--- config.mk ---
export PLATFORM = ihp-sg13g2
export DESIGN_NAME = cfg_scan_arbiter
export DESIGN_NICKNAME = d
export VERILOG_FILES = /design/src/rtl/gen_cfg_pkg.sv /design/src/rtl/scan_tick_div.sv /design/src/rtl/cfg_scan_arbiter.sv
export SDC_FILE = /design/constraint.sdc
export NUM_CORES = 1
export LEC_CHECK = 0
export ABC_AREA = 1
export BUFFER_PORTS_ARGS = -buffer_cell sg13g2_buf_4
export CAP_MARGIN = 15
export CORE_AREA = 20 20 219 222
export DETAILED_ROUTE_END_ITERATION = 8
export DIE_AREA = 0 0 239 242
export PLACE_DENSITY = 0.67
export SLEW_MARGIN = 20
export SYNTH_ARGS = -nofsm -noshare
export SYNTH_HDL_FRONTEND = slang
export SYNTH_SLANG_ARGS = --single-unit
--- constraint.sdc ---
create_clock -name CLK -period 2.2 [get_ports CLK]
set_input_delay 0.22 -clock CLK [delete_from_list [all_inputs] [get_ports CLK]]
set_output_delay 0.22 -clock CLK [all_outputs]
set_load 0.02 [all_outputs]
--- src/rtl/gen_cfg_pkg.sv ---
// Shared definitions for the generator configuration RAM arbiter.
// Holds the default scanned-location count, the per-channel field offsets
// (parameter index = {channel[1:0], field[1:0]}) and the arbiter FSM encoding.
package gen_cfg_pkg;

  localparam int NUM_REGS_DEF = 16;

  localparam logic [1:0] FLD_WAVE = 2'd0;
  localparam logic [1:0] FLD_AMP  = 2'd1;
  localparam logic [1:0] FLD_FREQ = 2'd2;
  localparam logic [1:0] FLD_DUTY = 2'd3;

  typedef enum logic [2:0] {
    IDLE         = 3'd0,
    HOST_WR      = 3'd1,
    HOST_RD      = 3'd2,
    HOST_RD_WAIT = 3'd3,
    SCAN_RD      = 3'd4,
    SCAN_CMP     = 3'd5
  } state_t;

endpackage

--- src/rtl/scan_tick_div.sv ---
// Free-running divider that emits a one-cycle tick every DIV clock cycles.
// Ports:
//   clk_i   system clock
//   rst_ni  asynchronous active-low reset
//   tick_o  registered one-cycle pulse, once per DIV cycles
module scan_tick_div #(
  parameter int DIV = 1250
) (
  input  logic clk_i,
  input  logic rst_ni,
  output logic tick_o
);

  localparam int CNT_W = (DIV > 1) ? $clog2(DIV) : 1;
  localparam logic [CNT_W-1:0] CNT_LAST = CNT_W'(DIV - 1);

  logic [CNT_W-1:0] cnt_q, cnt_d;
  logic             tick_q, tick_d;

  // Count 0..DIV-1 and flag the wrap.
  always_comb begin
    if (cnt_q == CNT_LAST) begin
      cnt_d  = '0;
      tick_d = 1'b1;
    end else begin
      cnt_d  = cnt_q + CNT_W'(1);
      tick_d = 1'b0;
    end
  end

  // Counter and tick registers.
  always_ff @(posedge clk_i or negedge rst_ni) begin
    if (!rst_ni) begin
      cnt_q  <= '0;
      tick_q <= 1'b0;
    end else begin
      cnt_q  <= cnt_d;
      tick_q <= tick_d;
    end
  end

  assign tick_o = tick_q;

endmodule

--- src/rtl/cfg_scan_arbiter.sv ---
// Arbiter/sequencer for the single-port configuration RAM. The host port has
// priority; a background scanner walks locations 0..NUM_REGS-1 and raises a
// ready/valid update whenever a low byte differs from its shadow copy.
// Ports:
//   CLK, RST_n                  clock, asynchronous active-low reset
//   host_req/we/addr/wdata      host access request (level, held until ack)
//   host_ack, host_rdata        completion pulse and read data
//   ram_addr/wdata/wren/rden    RAM control; ram_q arrives 1 cycle after rden
//   upd_valid/ready/addr/data   parameter update stream to the channels
module cfg_scan_arbiter
  import gen_cfg_pkg::*;
#(
  parameter int NUM_REGS = NUM_REGS_DEF,
  parameter int SCAN_DIV = 1250
) (
  input  logic        CLK,
  input  logic        RST_n,
  input  logic        host_req,
  input  logic        host_we,
  input  logic [7:0]  host_addr,
  input  logic [15:0] host_wdata,
  output logic        host_ack,
  output logic [15:0] host_rdata,
  output logic [7:0]  ram_addr,
  output logic [15:0] ram_wdata,
  output logic        ram_wren,
  output logic        ram_rden,
  input  logic [15:0] ram_q,
  output logic        upd_valid,
  input  logic        upd_ready,
  output logic [3:0]  upd_addr,
  output logic [7:0]  upd_data
);

  localparam logic [3:0] IDX_LAST = 4'(NUM_REGS - 1);

  state_t      state_q, state_d;
  logic [3:0]  scan_idx_q, scan_idx_d;
  logic        scan_pend_q, scan_pend_d;
  logic        tick_s;
  logic        shadow_wr_s;
  logic [7:0]  shadow_q [NUM_REGS];

  logic        upd_valid_q, upd_valid_d;
  logic [3:0]  upd_addr_q, upd_addr_d;
  logic [7:0]  upd_data_q, upd_data_d;
  logic [15:0] host_rdata_q, host_rdata_d;
  logic        host_ack_q, host_ack_d;
  logic [7:0]  ram_addr_q, ram_addr_d;
  logic [15:0] ram_wdata_q, ram_wdata_d;
  logic        ram_wren_q, ram_wren_d;
  logic        ram_rden_q, ram_rden_d;

  scan_tick_div #(.DIV(SCAN_DIV)) u_tick_div (
    .clk_i  (CLK),
    .rst_ni (RST_n),
    .tick_o (tick_s)
  );

  // Next state, scan bookkeeping, and the RAM/host outputs for the next state.
  // Outputs are decoded from state_d so they come straight out of flops.
  always_comb begin
    state_d      = state_q;
    scan_idx_d   = scan_idx_q;
    scan_pend_d  = scan_pend_q | tick_s;
    upd_valid_d  = upd_valid_q & ~upd_ready;
    upd_addr_d   = upd_addr_q;
    upd_data_d   = upd_data_q;
    host_rdata_d = host_rdata_q;
    shadow_wr_s  = 1'b0;

    case (state_q)
      IDLE: begin
        if (host_req) begin
          state_d = host_we ? HOST_WR : HOST_RD;
        end else if (scan_pend_q && !upd_valid_q) begin
          // A tick landing on this same cycle is absorbed: steps do not queue.
          state_d     = SCAN_RD;
          scan_pend_d = 1'b0;
        end else begin
          state_d = IDLE;
        end
      end
      HOST_WR:      state_d = IDLE;
      HOST_RD:      state_d = HOST_RD_WAIT;
      HOST_RD_WAIT: begin
        host_rdata_d = ram_q;
        state_d      = IDLE;
      end
      SCAN_RD:      state_d = SCAN_CMP;
      SCAN_CMP: begin
        // upd_valid is guaranteed low here: scanning only starts when it is.
        if (ram_q[7:0] != shadow_q[scan_idx_q]) begin
          shadow_wr_s = 1'b1;
          upd_valid_d = 1'b1;
          upd_addr_d  = scan_idx_q;
          upd_data_d  = ram_q[7:0];
        end else begin
          shadow_wr_s = 1'b0;
        end
        scan_idx_d = (scan_idx_q == IDX_LAST) ? 4'd0 : scan_idx_q + 4'd1;
        state_d    = IDLE;
      end
      default:      state_d = IDLE;
    endcase

    ram_addr_d  = 8'd0;
    ram_wdata_d = 16'd0;
    ram_wren_d  = 1'b0;
    ram_rden_d  = 1'b0;
    host_ack_d  = 1'b0;
    case (state_d)
      HOST_WR: begin
        ram_addr_d  = host_addr;
        ram_wdata_d = host_wdata;
        ram_wren_d  = 1'b1;
        host_ack_d  = 1'b1;
      end
      HOST_RD: begin
        ram_addr_d = host_addr;
        ram_rden_d = 1'b1;
      end
      HOST_RD_WAIT: host_ack_d = 1'b1;
      SCAN_RD: begin
        ram_addr_d = {4'b0000, scan_idx_q};
        ram_rden_d = 1'b1;
      end
      default: ram_wren_d = 1'b0;
    endcase
  end

  // Control, handshake and output registers.
  always_ff @(posedge CLK or negedge RST_n) begin
    if (!RST_n) begin
      state_q      <= IDLE;
      scan_idx_q   <= 4'd0;
      scan_pend_q  <= 1'b0;
      upd_valid_q  <= 1'b0;
      upd_addr_q   <= 4'd0;
      upd_data_q   <= 8'd0;
      host_rdata_q <= 16'd0;
      host_ack_q   <= 1'b0;
      ram_addr_q   <= 8'd0;
      ram_wdata_q  <= 16'd0;
      ram_wren_q   <= 1'b0;
      ram_rden_q   <= 1'b0;
    end else begin
      state_q      <= state_d;
      scan_idx_q   <= scan_idx_d;
      scan_pend_q  <= scan_pend_d;
      upd_valid_q  <= upd_valid_d;
      upd_addr_q   <= upd_addr_d;
      upd_data_q   <= upd_data_d;
      host_rdata_q <= host_rdata_d;
      host_ack_q   <= host_ack_d;
      ram_addr_q   <= ram_addr_d;
      ram_wdata_q  <= ram_wdata_d;
      ram_wren_q   <= ram_wren_d;
      ram_rden_q   <= ram_rden_d;
    end
  end

  // Shadow copy of the last byte emitted per location.
  always_ff @(posedge CLK or negedge RST_n) begin
    if (!RST_n) begin
      for (int i = 0; i < NUM_REGS; i++) begin
        shadow_q[i] <= 8'd0;
      end
    end else if (shadow_wr_s) begin
      shadow_q[scan_idx_q] <= ram_q[7:0];
    end
  end

  assign host_ack   = host_ack_q;
  // RAM data only arrives in the ack cycle, so it is bypassed there and
  // held from the register afterwards.
  assign host_rdata = (state_q == HOST_RD_WAIT) ? ram_q : host_rdata_q;
  assign ram_addr   = ram_addr_q;
  assign ram_wdata  = ram_wdata_q;
  assign ram_wren   = ram_wren_q;
  assign ram_rden   = ram_rden_q;
  assign upd_valid  = upd_valid_q;
  assign upd_addr   = upd_addr_q;
  assign upd_data   = upd_data_q;

endmodule

# Word-level counts from Yosys, hierarchy flattened
# Cells that the tools add are included.
# word_totals
regBits	204
latchBits	0
ram_bits	0
romBits	0
in_bits	45
out_inout_bits	56
elab_cells	83
mem_count	0
# op_classes
n_addsub	2
n_mul	0
div_mod_pow	0
order_cmp	2
n_eq_ne	11
n_shift	0
mux	26
bitwise_logic	4
reduce_logical	8
# ops
operator	count
$bwmux 128	1
$bmux 8 s4	1
$demux 8 s4	1
$mux 16	2
$mux 8	3
$pmux 8 s2	1
$eq 3x2->1 const B	4
$add 11x1->11 const B	1
$eq 11x11->1 const B	1
$mux 1	11
$mux 11	1
$eq 3x3->1 const B	3
$pmux 3 s3	1
$ne 8x8->1	1
$mux 3	2
$reduce_or 2->1	3
$ge 5x5->1 const B	1
$lt 5x1->1 const B	1
$not 4->5	1
$add 4x1->4 const B	1
$eq 4x4->1 const B	1
$mux 4	1
$eq 3x1->1 const B	1
$logic_not 3->1	1
other kinds (7)	8

# Depth between registers and ports, before layout
# Gate-level depths: netlist of run 1.
# depth
ltp_word	8
depth_mapped	22
ltp_nobuf	16

# Modules after synthesis
# Synthesis of run 1 repeated with hierarchy kept, for this count alone.
# hier_totals
cells_unflattened	1180
area_unflattened_um2	18920.6
# modules_own_cells
module	n_inst	cells_per_inst	area_each_um2	seq_area_each_um2
cfg_scan_arbiter	1	1127	17975.3	9405.8
scan_tick_div	1	53	945.3	587.9

# Worst setup path before layout of run 1
# Ideal clock, no wire load.
# synth_path
path_kind	reg2reg
start	register scan_idx_q[1]
end	register shadow_q[55] in the netlist's numbering
setup_time_ns	0.119
arrival_ns	1.465
required_time_ns	2.081
path_slack_ns	0.616
path_stages_with_launch	21
n_path_buf	6
synth_period_minus_slack_ns	1.584
path_cell_list	dfrbpq_1 > buf_16 > nor2_2 > buf_8 > buf_8 > nand2_1 > nand2_1 > nor2_2 > nor2_1 > nor2_1 > nand2_2 > xnor2_1 > nand2_1 > nor2_2 > nand2_2 > buf_8 > buf_16 > nand4_1 > buf_4 > nand2_2 > nand2_1
# synth_between
elab_chain_len	7
elab_cells_between_ends	13
classes_between	order compare: 2; eq/ne: 1; mux: 8; bitwise: 1; reduce/logical: 1
# synth_lines
element	line_no	rtl
start: declaration	cfg_scan_arbiter.sv:38	logic [3:0] scan_idx_q, scan_idx_d;
start signal: assignment	cfg_scan_arbiter.sv:149	scan_idx_q <= scan_idx_d;
$not 4->5 (implied by the code) *	cfg_scan_arbiter.sv:93, cfg_scan_arbiter.sv:170	
$bmux 8 s4	cfg_scan_arbiter.sv:93	if (ram_q[7:0] != shadow_q[scan_idx_q]) begin
$mux 8 (implied by the code) (2 in a row)	cfg_scan_arbiter.sv:93	
$ne 8x8->1	cfg_scan_arbiter.sv:93	
$mux 1	cfg_scan_arbiter.sv:93	
$mux 1	cfg_scan_arbiter.sv:72	case (state_q)
end signal: indexed assignment	cfg_scan_arbiter.sv:170	shadow_q[scan_idx_q] <= ram_q[7:0];
end: declaration	cfg_scan_arbiter.sv:42	logic [7:0] shadow_q [NUM_REGS];
# Every way passes the cells marked *; elsewhere a longest branch is shown, timed or not. The select of a mux whose other input is x is not followed.
# A chain may end at the register's enable or synchronous reset.

# Worst setup path in the final report of run 1
# layout_path
start	register scan_idx_q[1]
end	register shadow_q[66] in the netlist's numbering
# Same word-level chain as after synthesis.

==> impl_metrics.env, run 1 <==
export IMPL_outcome="finished clean"
export IMPL_grt_start_max_net_pins=9
export IMPL_grt_pass1_wl_um=60100
export IMPL_fillerInstances=2133
export IMPL_wl_metal2_um=20540
export IMPL_avgSynthCellArea_um2=16.36
export IMPL_ios=101
export IMPL_min_from="host_wdata[4]"
export IMPL_rr_worst_depth=20
export IMPL_dr_first_iter_drc_count=385
export IMPL_nNetsFinal=1425
export IMPL_globalRouteTotalUtil=0.08941
export IMPL_worstHoldPathCells=2
export IMPL_clk_pin_slew_ns=0.03
export IMPL_synth_top_cell_by_area="dfrbpq_1"
export IMPL_multi_input_area_um2=7345
export IMPL_tightest_slew_ns=0.4706
export IMPL_rows=52
export IMPL_fmax_mhz=465.6
export IMPL_dp_hpwl_um=30030
export IMPL_path_cells="buf_1 -> buf_1 -> nand3_1 -> nand2_1 -> nor2_1 -> nor2_1 -> nor2_2 -> nand2_1 -> nor2_1 -> nor2_1 -> nand2_1 -> nor2_2 -> nand2_2 -> buf_8 -> nand3_1 -> buf_4 -> buf_1 -> buf_1 -> nand2_1 -> o21ai_1"
export IMPL_drv_fanout=0
export IMPL_ir_worst_vdd_uv=11410
export IMPL_cts_buffers=31
export IMPL_worstReg2RegStart="scan_idx_q[1]"
export IMPL_wl_per_cell_um=28.60
export IMPL_fin_skew_ns=0.01503
export IMPL_wl_metal4_um=1248
export IMPL_synthCells=1168
export IMPL_yosysMostFrequentCell="nand2_1"
export IMPL_drive_gt1_frac=0.2368
export IMPL_clock_latency_ns=0.31
export IMPL_power_uw=11600
export IMPL_final_min_clock_period_ns=2.148
export IMPL_synth_seq_cells=204
export IMPL_ff_latch_area_um2=9997
export IMPL_maxSlewViolCount=0
export IMPL_ys_types=27
export IMPL_rr_endpoint="shadow_q[66]"
export IMPL_synthFlopType="dfrbpq_1"
export IMPL_cap_violations=0
export IMPL_timing_hold_violations_final=0
export IMPL_place_congestion=0.5368
export IMPL_syn_nets=1213
export IMPL_coreArea_um2=39060
export IMPL_wl_metal3_um=17710
export IMPL_ys_warn_count=1
export IMPL_leakage_uw=1.207
export IMPL_diodes=0
export IMPL_synthTopCellsByArea="dfrbpq_1 (52%), nand2_1 (13%), nand3_1 (7.7%)"
export IMPL_overflow=0
export IMPL_grt_pass1_vias=8485
export IMPL_wirelength_um=39500
export IMPL_cts_tree="done"
export IMPL_worst_path_buf_inv=6
export IMPL_final_util=0.5611
export IMPL_drt_pass1_iterations=4
export IMPL_hold_end="ram_wdata[4]"
export IMPL_synth_top_area_frac=0.5230
export IMPL_setup_violations_final=0
export IMPL_port_buffer_count=100
export IMPL_routed_via_density=6.095
export IMPL_critPathRequiredTime_ns=2.36
export IMPL_antenna_found_initial=0
export IMPL_min_period_over_period=0.9762
export IMPL_critical_path_peak_fanout=8
export IMPL_pwr_density_cell_nw_per_um2=529.4
export IMPL_die_w_um=239
export IMPL_synth_common_cells="nand2_1 (339), dfrbpq_1 (204), nand3_1 (162)"
export IMPL_critPathLaunchType="flop"
export IMPL_num_tap_cells=0
export IMPL_clk_path_buf_depth=3
export IMPL_cp_top_family="simple AND/OR/NAND/NOR gates"
export IMPL_clkSinkCount=204
export IMPL_crit_slowest_cell="dfrbpq_2"
export IMPL_synth_area_um2=19110
export IMPL_initial_core_util=0.4892
export IMPL_routed_via_count=8417
export IMPL_maxSlewHeadroom=0.8123
export IMPL_critPathLaunch="scan_idx_q[1]"
export IMPL_ys_seq_area_frac=0.5230
export IMPL_critPathKind="reg2reg"
export IMPL_ant_nets=0
export IMPL_reg2reg_slack_ns=0.05
export IMPL_die_area_um2=57840
export IMPL_cp_end_kind="flop"
export IMPL_root_buffer="buf_8"
export IMPL_cp_arrival_ns=2.31
export IMPL_syn2layout_area_growth_pct=14.69
export IMPL_drc=0
export IMPL_slowest_delay_ns=0.25
export IMPL_hold_path_class="in2reg"
export IMPL_die_y_um=242
export IMPL_postCtsHoldBufs=0
export IMPL_h_tree_depth=2
[stage by stage]
step | setup slack (ns) | hold slack [ns] | instance area, um2 | cells | TNS (ns)
detailed placement | -0.1114 | 0.2662 | 20230 | 1327 | -3.538
floorplan | 0.6161 | 0.2456 | 19110 | 1168 | 0
CTS | 0.008791 | 0.05031 | 21810 | 1373 | 0
finish | 0.05231 | 0.07284 | 21920 | 1381 | 0
global route | -0.05661 | 0.02764 | 21920 | 1381 | -0.08778
global placement | -0.07900 | 0.2580 | 20230 | 1327 | -2.569
[placed cells by master (no fill, tap or decap)]
cell type  instances
a21oi_1            6
nand3_1          162
buf_4            114
nor4_1             2
xnor2_1           11
buf_16            28
inv_2              5
nand2_1          339
dfrbpq_1         202
nor2_1            63
nor3_1             6
buf_8             14
xor2_1             1
dfrbpq_2           2
mux2_1             8
and2_1             2
o21ai_1           60
nand4_1           13
nand2b_1           1
inv_4              1
nor3_2             3
inv_1             26
nor2_2            41
or4_1              1
inv_8              2
nand2_2           98
buf_1            127
buf_2             19
nor2b_1           24
[area by class of cell]
type                       count  share of cell area
multi-input combinational    841              0.3351
sequential                   204              0.4562
clock buffer                  33             0.06333
clock inverter                 1           0.0004967
inverter                      33            0.009769
timing repair buffer         269              0.1351
[power by group]
part / switching, uW / internal [uW]
Combinational: 1470 / 986
Sequential: 210 / 5860
Clock: 1070 / 2010
Total: 2750 / 8850
[worst max path at each step]
stage / slack, ns / end / cells past startpoint
floorplan: 0.62 / shadow_q[55] / 20
global placement: -0.08 / shadow_q[114] / 17
detailed placement: -0.11 / shadow_q[124] / 17
CTS: 0.009 / shadow_q[13] / 17
global route: -0.06 / shadow_q[66] / 20
finish: 0.05 / shadow_q[66] / 20
[repair_timing]
action                     in CTS  in global routing
setup buffers                  12                  8
setup endpoints to repair      73                138
pin swaps                       2                  1
gates resized for setup         0                 13
[sequential cells by signal, summed over array words and instances (netlist names), 3 cells and up]
name	cells
host_rdata_q	16
ram_wdata	16
state_q	3
scan_idx_q	4
upd_data	8
shadow_q	128
u_tick_div.cnt_q	11
ram_addr	8
upd_addr	4
[routing by layer]
layer / vias up / share of wire / GRT usage
Metal5: - / 0 / 0
Metal4: 0 / 0.032 / 0.0007574
Metal3: 180 / 0.45 / 0.1446
Metal2: 3923 / 0.52 / 0.2209
Metal1: 4314 / - / -
[kinds of logic (layout without fill, tap and decap cells)]
family                    after synthesis  after routing  synth area share
xor gates and xnor gates               12             12          0.009115
DFF                                   204            204            0.5230
and+or+nand+nor                       755            755            0.3361
AOI/OAI and AO/OA                      66             66           0.03133
buffers and inverters                 123            336           0.09286
muxes                                   8              8          0.007596
(Power assumes the default switching activity.)
==> run 2: changes to the inputs <==
- ABC_AREA: 1 -> 0
- CORE_AREA: 20 20 219 222 -> 18 18 209 212
- DIE_AREA: 0 0 239 242 -> 0 0 227 230
==> impl_metrics.env, run 2 <==
export IMPL_fin_skew_ns=0.009509
export IMPL_ys_types=32
export IMPL_synth_top_area_frac=0.5694
export IMPL_leakage_uw=1.174
export IMPL_worst_slack_ns=0.1047
export IMPL_grt_pass1_wl_um=51710
export IMPL_critical_path_peak_fanout=8
export IMPL_maxSlewViolCount=0
export IMPL_wl_metal2_um=16700
export IMPL_overflow=0
export IMPL_fmax_mhz=477.2
export IMPL_cap_violations=0
export IMPL_critPathKind="reg2reg"
export IMPL_multi_input_area_um2=6340
export IMPL_drt_pass1_iterations=4
export IMPL_ff_latch_area_um2=9996
export IMPL_cpMostUsedCell="mux4_1"
export IMPL_crit_slowest_cell="dfrbpq_2"
export IMPL_clock_latency_ns=0.30
export IMPL_dr_first_iter_drc_count=460
export IMPL_synth_top_cell_by_area="dfrbpq_1"
export IMPL_drc=0
export IMPL_root_buffer="buf_8"
export IMPL_diodes=0
export IMPL_fin_area_um2=20600
export IMPL_final_min_clock_period_ns=2.095
export IMPL_antenna_found_initial=0
export IMPL_globalRouteTotalUtil=0.08580
export IMPL_hold_path_class="in2reg"
export IMPL_path_cells="buf_8 -> buf_4 -> mux4_1 -> mux4_1 -> xnor2_1 -> nand3_1 -> a21o_1 -> buf_1 -> o21ai_1 -> buf_2 -> mux2_1"
export IMPL_maxSlewHeadroom=0.8151
export IMPL_syn_nets=812
export IMPL_critPathRequiredTime_ns=2.38
export IMPL_synthXorXnorAreaFrac=0.01902
export IMPL_cts_tree="done"
export IMPL_ys_warn_count=1
export IMPL_clk_path_buf_depth=3
export IMPL_yosys_area_share_simple=0.07154
export IMPL_syn2layout_area_growth_pct=17.36
export IMPL_synth_comb_area_leader="multiplexers"
export IMPL_synthFlopType="dfrbpq_1"
export IMPL_synthTopCellsByArea="dfrbpq_1 (57%), mux2_1 (16%), mux4_1 (5.6%)"
export IMPL_ant_nets=0
export IMPL_whs_ns=0.07043
export IMPL_h_tree_depth=2
export IMPL_wl_metal3_um=15990
export IMPL_synth_seq_cells=204
export IMPL_setup_violations_final=0
export IMPL_dp_hpwl_um=25910
export IMPL_final_common_cell="dfrbpq_1"
export IMPL_wl_per_cell_um=35.04
export IMPL_place_congestion=0.5860
export IMPL_synth_compound_area_share=0.05498
export IMPL_clk_pin_slew_ns=0.03
export IMPL_die_area_um2=52210
export IMPL_min_period_over_period=0.9524
export IMPL_grt_pass1_vias=7041
export IMPL_nNetsFinal=1002
export IMPL_place_area_um2=19160
export IMPL_die_w_um=227
export IMPL_wirelength_um=33570
export IMPL_routed_via_count=6491
export IMPL_fillerInstances=1826
export IMPL_synth_common_cells="dfrbpq_1 (204), mux2_1 (154), o21ai_1 (75)"
export IMPL_port_buffer_count=100
export IMPL_drv_fanout=0
export IMPL_pwr_density_cell_nw_per_um2=568.0
export IMPL_cp_end_kind="flop"
export IMPL_synth_area_um2=17550
export IMPL_initial_core_util=0.4777
export IMPL_cts_buffers=31
export IMPL_outcome="finished clean"
export IMPL_ios=101
export IMPL_mostFrequentLayoutCells="dfrbpq_1 (203), mux2_1 (154), buf_4 (106)"
export IMPL_num_tap_cells=0
export IMPL_cp_arrival_ns=2.27
export IMPL_avgSynthCellArea_um2=22.88
export IMPL_critPathLaunchType="flop"
export IMPL_muxShareOfSynthArea=0.2157
export IMPL_ir_worst_vdd_uv=22580
export IMPL_pre_cts_slack_ns=-0.05329
export IMPL_tightest_slew_ns=0.4636
export IMPL_drive_gt1_frac=0.1816
export IMPL_wl_metal4_um=881
export IMPL_die_y_um=230
export IMPL_routed_via_density=6.776
export IMPL_regMostFlops="shadow_q"
export IMPL_postCtsHoldBufs=0
export IMPL_clkSinkCount=204
export IMPL_largest_reg_flops=128
export IMPL_coreArea_um2=36740
export IMPL_timing_hold_violations_final=0
export IMPL_yosysMostFrequentCell="dfrbpq_1"
export IMPL_synthCells=767
export IMPL_ys_seq_area_frac=0.5694
export IMPL_rows=51
export IMPL_slowest_delay_ns=0.25
export IMPL_grt_start_max_net_pins=9
## run 2: cell types whose count changed in the layout (fill, tap and decap cells not counted), moves of 15 or more
cell,previous run,this run
mux4_1,0,26
nand3_1,162,13
nand2_2,98,0
inv_1,26,42
o21ai_1,60,75
buf_1,127,101
mux2_1,8,154
nor2_2,41,0
and2_1,2,27
nor3_1,6,40
nand2_1,339,20
nor2b_1,24,5
nor2_1,63,19
## run 2: final timing paths
kind                              startpoint            end  slack, ns  cells after the start
max                            scan_idx_q[1]   shadow_q[70]       0.10                     11
min                             host_addr[4]    ram_addr[4]       0.07                      2
max reg2reg                    scan_idx_q[1]   shadow_q[70]       0.10                     11
min reg2reg                u_tick_div.tick_o    scan_pend_q       0.29                      2
max in group asynchronous              RST_n  shadow_q[110]       1.28                      5
min in group asynchronous              RST_n    ram_addr[5]       0.29                      2
## run 2: critical path, delay by kind of cell (launching register included)
| kind | cells | cell delay, ns |
|---|---|---|
| xor gates and xnor gates | 1 | 0.10 |
| buffers and inverters | 4 | 0.56 |
| AOI/OAI and AO/OA | 2 | 0.29 |
| muxes | 3 | 0.63 |
| and+or+nand+nor | 1 | 0.14 |
| DFF | 1 | 0.25 |
## run 2: area by class of cell
class,instances,share of cell area
clock buffer,33,0.06739
timing repair buffer,233,0.1274
clock inverter,1,0.0005285
multi-input combinational,444,0.3078
inverter,43,0.01163
sequential,204,0.4853
## run 2: cells by family after synthesis
group	count (synthesis)
DFF	204
buffers and inverters	119
AOI/OAI and AO/OA	99
and+or+nand+nor	142
xor gates and xnor gates	23
muxes	180
## run 2: report_power, final
| group | switching [uW] | internal [uW] |
|---|---|---|
| clock | 1060 | 2010 |
| combinational | 1230 | 1410 |
| sequential | 211 | 5780 |
## run 2: per-stage QoR
stage          utilization  power (uW)  setup TNS [ns]  std cells
2_1_floorplan            -        7847               0        767
3_3_place_gp        0.5216        8582               0        923
3_5_place_dp        0.5216        8643         -0.6740        923
4_1_cts             0.5601       11730               0        957
5_1_grt             0.5607       12050       -0.008062        958
6_report            0.5607       11700               0        958
## run 2: per-layer routing
metal   part of all wire  GRT usage
Metal3              0.48     0.1440
Metal5                 0          0
Metal4             0.026   0.001451
Metal2              0.50     0.2044
## run 2: repair_timing
action                                 4_1_cts  5_1_grt
setup endpoints to repair                   34      117
endpoints found under the hold margin        0        0
setup buffers                                0        1
cloned                                       0        0
gates resized for setup                      2        8
pin swaps                                    0        2
==> run 3: changes to the inputs <==
- CORE_AREA: 18 18 209 212 -> 18 18 205 208
- DIE_AREA: 0 0 227 230 -> 0 0 223 226
- PLACE_DENSITY: 0.67 -> 0.68
- SYNTH_HIERARCHICAL: not set -> 1
==> impl_metrics.env, run 3 <==
export IMPL_h_tree_depth=2
export IMPL_critical_path_peak_fanout=7
export IMPL_fmax_mhz=486.1
export IMPL_root_buffer="buf_8"
export IMPL_nNetsFinal=867
export IMPL_largest_reg_flops=128
export IMPL_critPathKind="reg2reg"
export IMPL_path_cells="buf_2 -> buf_1 -> mux4_1 -> a22oi_1 -> nand2_1 -> xor2_1 -> or4_1 -> buf_1 -> o21ai_1 -> buf_1 -> mux2_1"
export IMPL_synthFlopType="dfrbpq_1"
export IMPL_cap_violations=0
export IMPL_pwr_share_seq=0.520
export IMPL_place_area_um2=18470
export IMPL_rows=50
export IMPL_cts_tree="done"
export IMPL_cts_buffers=31
export IMPL_routed_via_count=5606
export IMPL_timing_hold_violations_final=0
export IMPL_p_switching_uw=2259
export IMPL_clock_latency_ns=0.30
export IMPL_clk_path_buf_depth=3
export IMPL_die_area_um2=50400
export IMPL_hold_path_class="in2reg"
export IMPL_pwr_share_comb=0.214
export IMPL_regMostFlops="shadow_q"
export IMPL_synth_seq_cells=204
export IMPL_ys_warn_count=4
export IMPL_drive_gt1_frac=0.2139
export IMPL_wl_per_cell_um=37.03
export IMPL_avgSynthCellArea_um2=26.41
export IMPL_globalRouteTotalUtil=0.08044
export IMPL_setup_violations_final=0
export IMPL_coreArea_um2=35290
export IMPL_critPathRequiredTime_ns=2.38
export IMPL_ys_seq_area_frac=0.5949
export IMPL_p_sw_frac=0.1966
export IMPL_wirelength_um=30470
export IMPL_cpMostUsedCell="buf_1"
export IMPL_dp_hpwl_um=23300
export IMPL_overflow=0
export IMPL_tightest_slew_ns=0.4043
export IMPL_fin_area_um2=19910
export IMPL_synthTopCellsByArea="dfrbpq_1 (59%), mux2_1 (19%), mux4_1 (7.0%)"
export IMPL_fin_skew_ns=0.002794
export IMPL_die_w_um=223
export IMPL_outcome="finished clean"
export IMPL_grt_pass1_wl_um=46780
export IMPL_ios=101
export IMPL_dpl_cell_count=788
export IMPL_yosysMostFrequentCell="dfrbpq_1"
export IMPL_crit_slowest_cell="mux4_1"
export IMPL_ant_nets=0
export IMPL_drt_pass1_iterations=4
export IMPL_synth_common_cells="dfrbpq_1 (204), mux2_1 (172), mux4_1 (31)"
export IMPL_final_min_clock_period_ns=2.057
export IMPL_mostFrequentLayoutCells="dfrbpq_1 (203), mux2_1 (172), buf_4 (107)"
export IMPL_diodes=0
export IMPL_cp_end_kind="flop"
export IMPL_slowest_delay_ns=0.27
export IMPL_power_uw=11490
export IMPL_cp_arrival_ns=2.23
export IMPL_grt_pass1_vias=6267
export IMPL_dr_first_iter_drc_count=183
export IMPL_min_period_over_period=0.9352
export IMPL_syn_nets=681
export IMPL_die_y_um=226
export IMPL_maxSlewViolCount=0
export IMPL_drc=0
export IMPL_place_congestion=0.5473
export IMPL_routed_via_density=6.812
export IMPL_synth_top_cell_by_area="dfrbpq_1"
export IMPL_port_buffer_count=100
export IMPL_synthCells=636
export IMPL_setup_tns_ns=0
export IMPL_pwr_density_cell_nw_per_um2=577.2
export IMPL_maxSlewHeadroom=0.8388
export IMPL_fin_cells=823
export IMPL_initial_core_util=0.4760
export IMPL_synth_area_um2=16800
export IMPL_rsz0062_at_grt="false"
export IMPL_final_common_cell="dfrbpq_1"
export IMPL_leakage_uw=1.127
export IMPL_intPower_uw=9233
export IMPL_clkSinkCount=204
export IMPL_clockPowerShare=0.266
export IMPL_postCtsHoldBufs=0
export IMPL_syn2layout_area_growth_pct=18.54
export IMPL_clk_pin_slew_ns=0.03
export IMPL_num_tap_cells=0
export IMPL_ys_types=32
export IMPL_ir_worst_vdd_uv=3611
export IMPL_antenna_found_initial=0
export IMPL_grt_start_max_net_pins=9
export IMPL_drv_fanout=0
export IMPL_synth_top_area_frac=0.5949
export IMPL_critPathLaunchType="flop"
[run 3: logic make-up after synthesis]
logic type | synth area share
multiplexers | 0.2561
XOR/XNOR | 0.01728
flip-flops | 0.5949
buffers and inverters | 0.05206
AO/OA/AOI/OAI | 0.02417
AND/OR/NAND/NOR | 0.05551
[run 3: metrics by stage]
step	hold WS [ns]	worst slack, ns	util
after floorplan	0.2651	0.4107	-
after global placement	0.2708	0.1117	0.5233
after detailed placement	0.2808	0.05860	0.5233
after CTS	0.04796	0.04670	0.5629
after global routing	0.03711	0.0006379	0.5643
final	0.06873	0.1426	0.5643
[run 3: area by class of cell]
cell class | instances | area [um2]
clock inverters | 1 | 10.89
clock buffers | 33 | 1388
fillers | 1716 | 15380
inverters | 9 | 48.99
flip-flops and latches | 204 | 9996
multi-input cells | 363 | 5931
repair buffers | 213 | 2540
[run 3: worst max-delay path: cells and delay by family (launching register included)]
kind	cells	cell delay (ns)
buffers and inverters	4	0.67
multiplexers	2	0.47
AND/OR/NAND/NOR	2	0.25
AO/OA/AOI/OAI	2	0.22
flip-flops	1	0.20
XOR/XNOR	1	0.11
[run 3: repair_timing]
action,4_1_cts,5_1_grt
gates resized for setup,0,10
setup endpoints to repair,0,44
setup buffers,0,1
[run 3: final timing paths]
kind	to	start	slack (ns)	depth (start not counted)
setup / recovery	shadow_q[105]	scan_idx_q[1]	0.14	11
hold / removal	ram_wdata[11]	host_wdata[11]	0.07	2
setup reg to reg	shadow_q[105]	scan_idx_q[1]	0.14	11
hold reg to reg	scan_pend_q	u_tick_div/tick_o	0.29	2
max in group asynchronous	shadow_q[42]	RST_n	1.34	4
min in group asynchronous	host_rdata_q[2]	RST_n	0.26	2
[run 3: power groups by stage]
stage / Combinational (uW) / Clock [uW] / Sequential (uW)
floorplan: 1660 / 0 / 6040
global placement: 2420 / 0 / 6000
detailed placement: 2450 / 0 / 6020
CTS: 2470 / 3090 / 5980
global route: 2610 / 3210 / 6020
finish: 2460 / 3060 / 5980
[run 3: per-layer routing]
layer	vias up	routed length [um]	track usage	part of all wire
Metal1	2853	-	-	-
Metal2	2699	16570	0.1997	0.54
Metal3	54	13360	0.1285	0.44
Metal4	0	546	0	0.018
Metal5	-	0	0	0
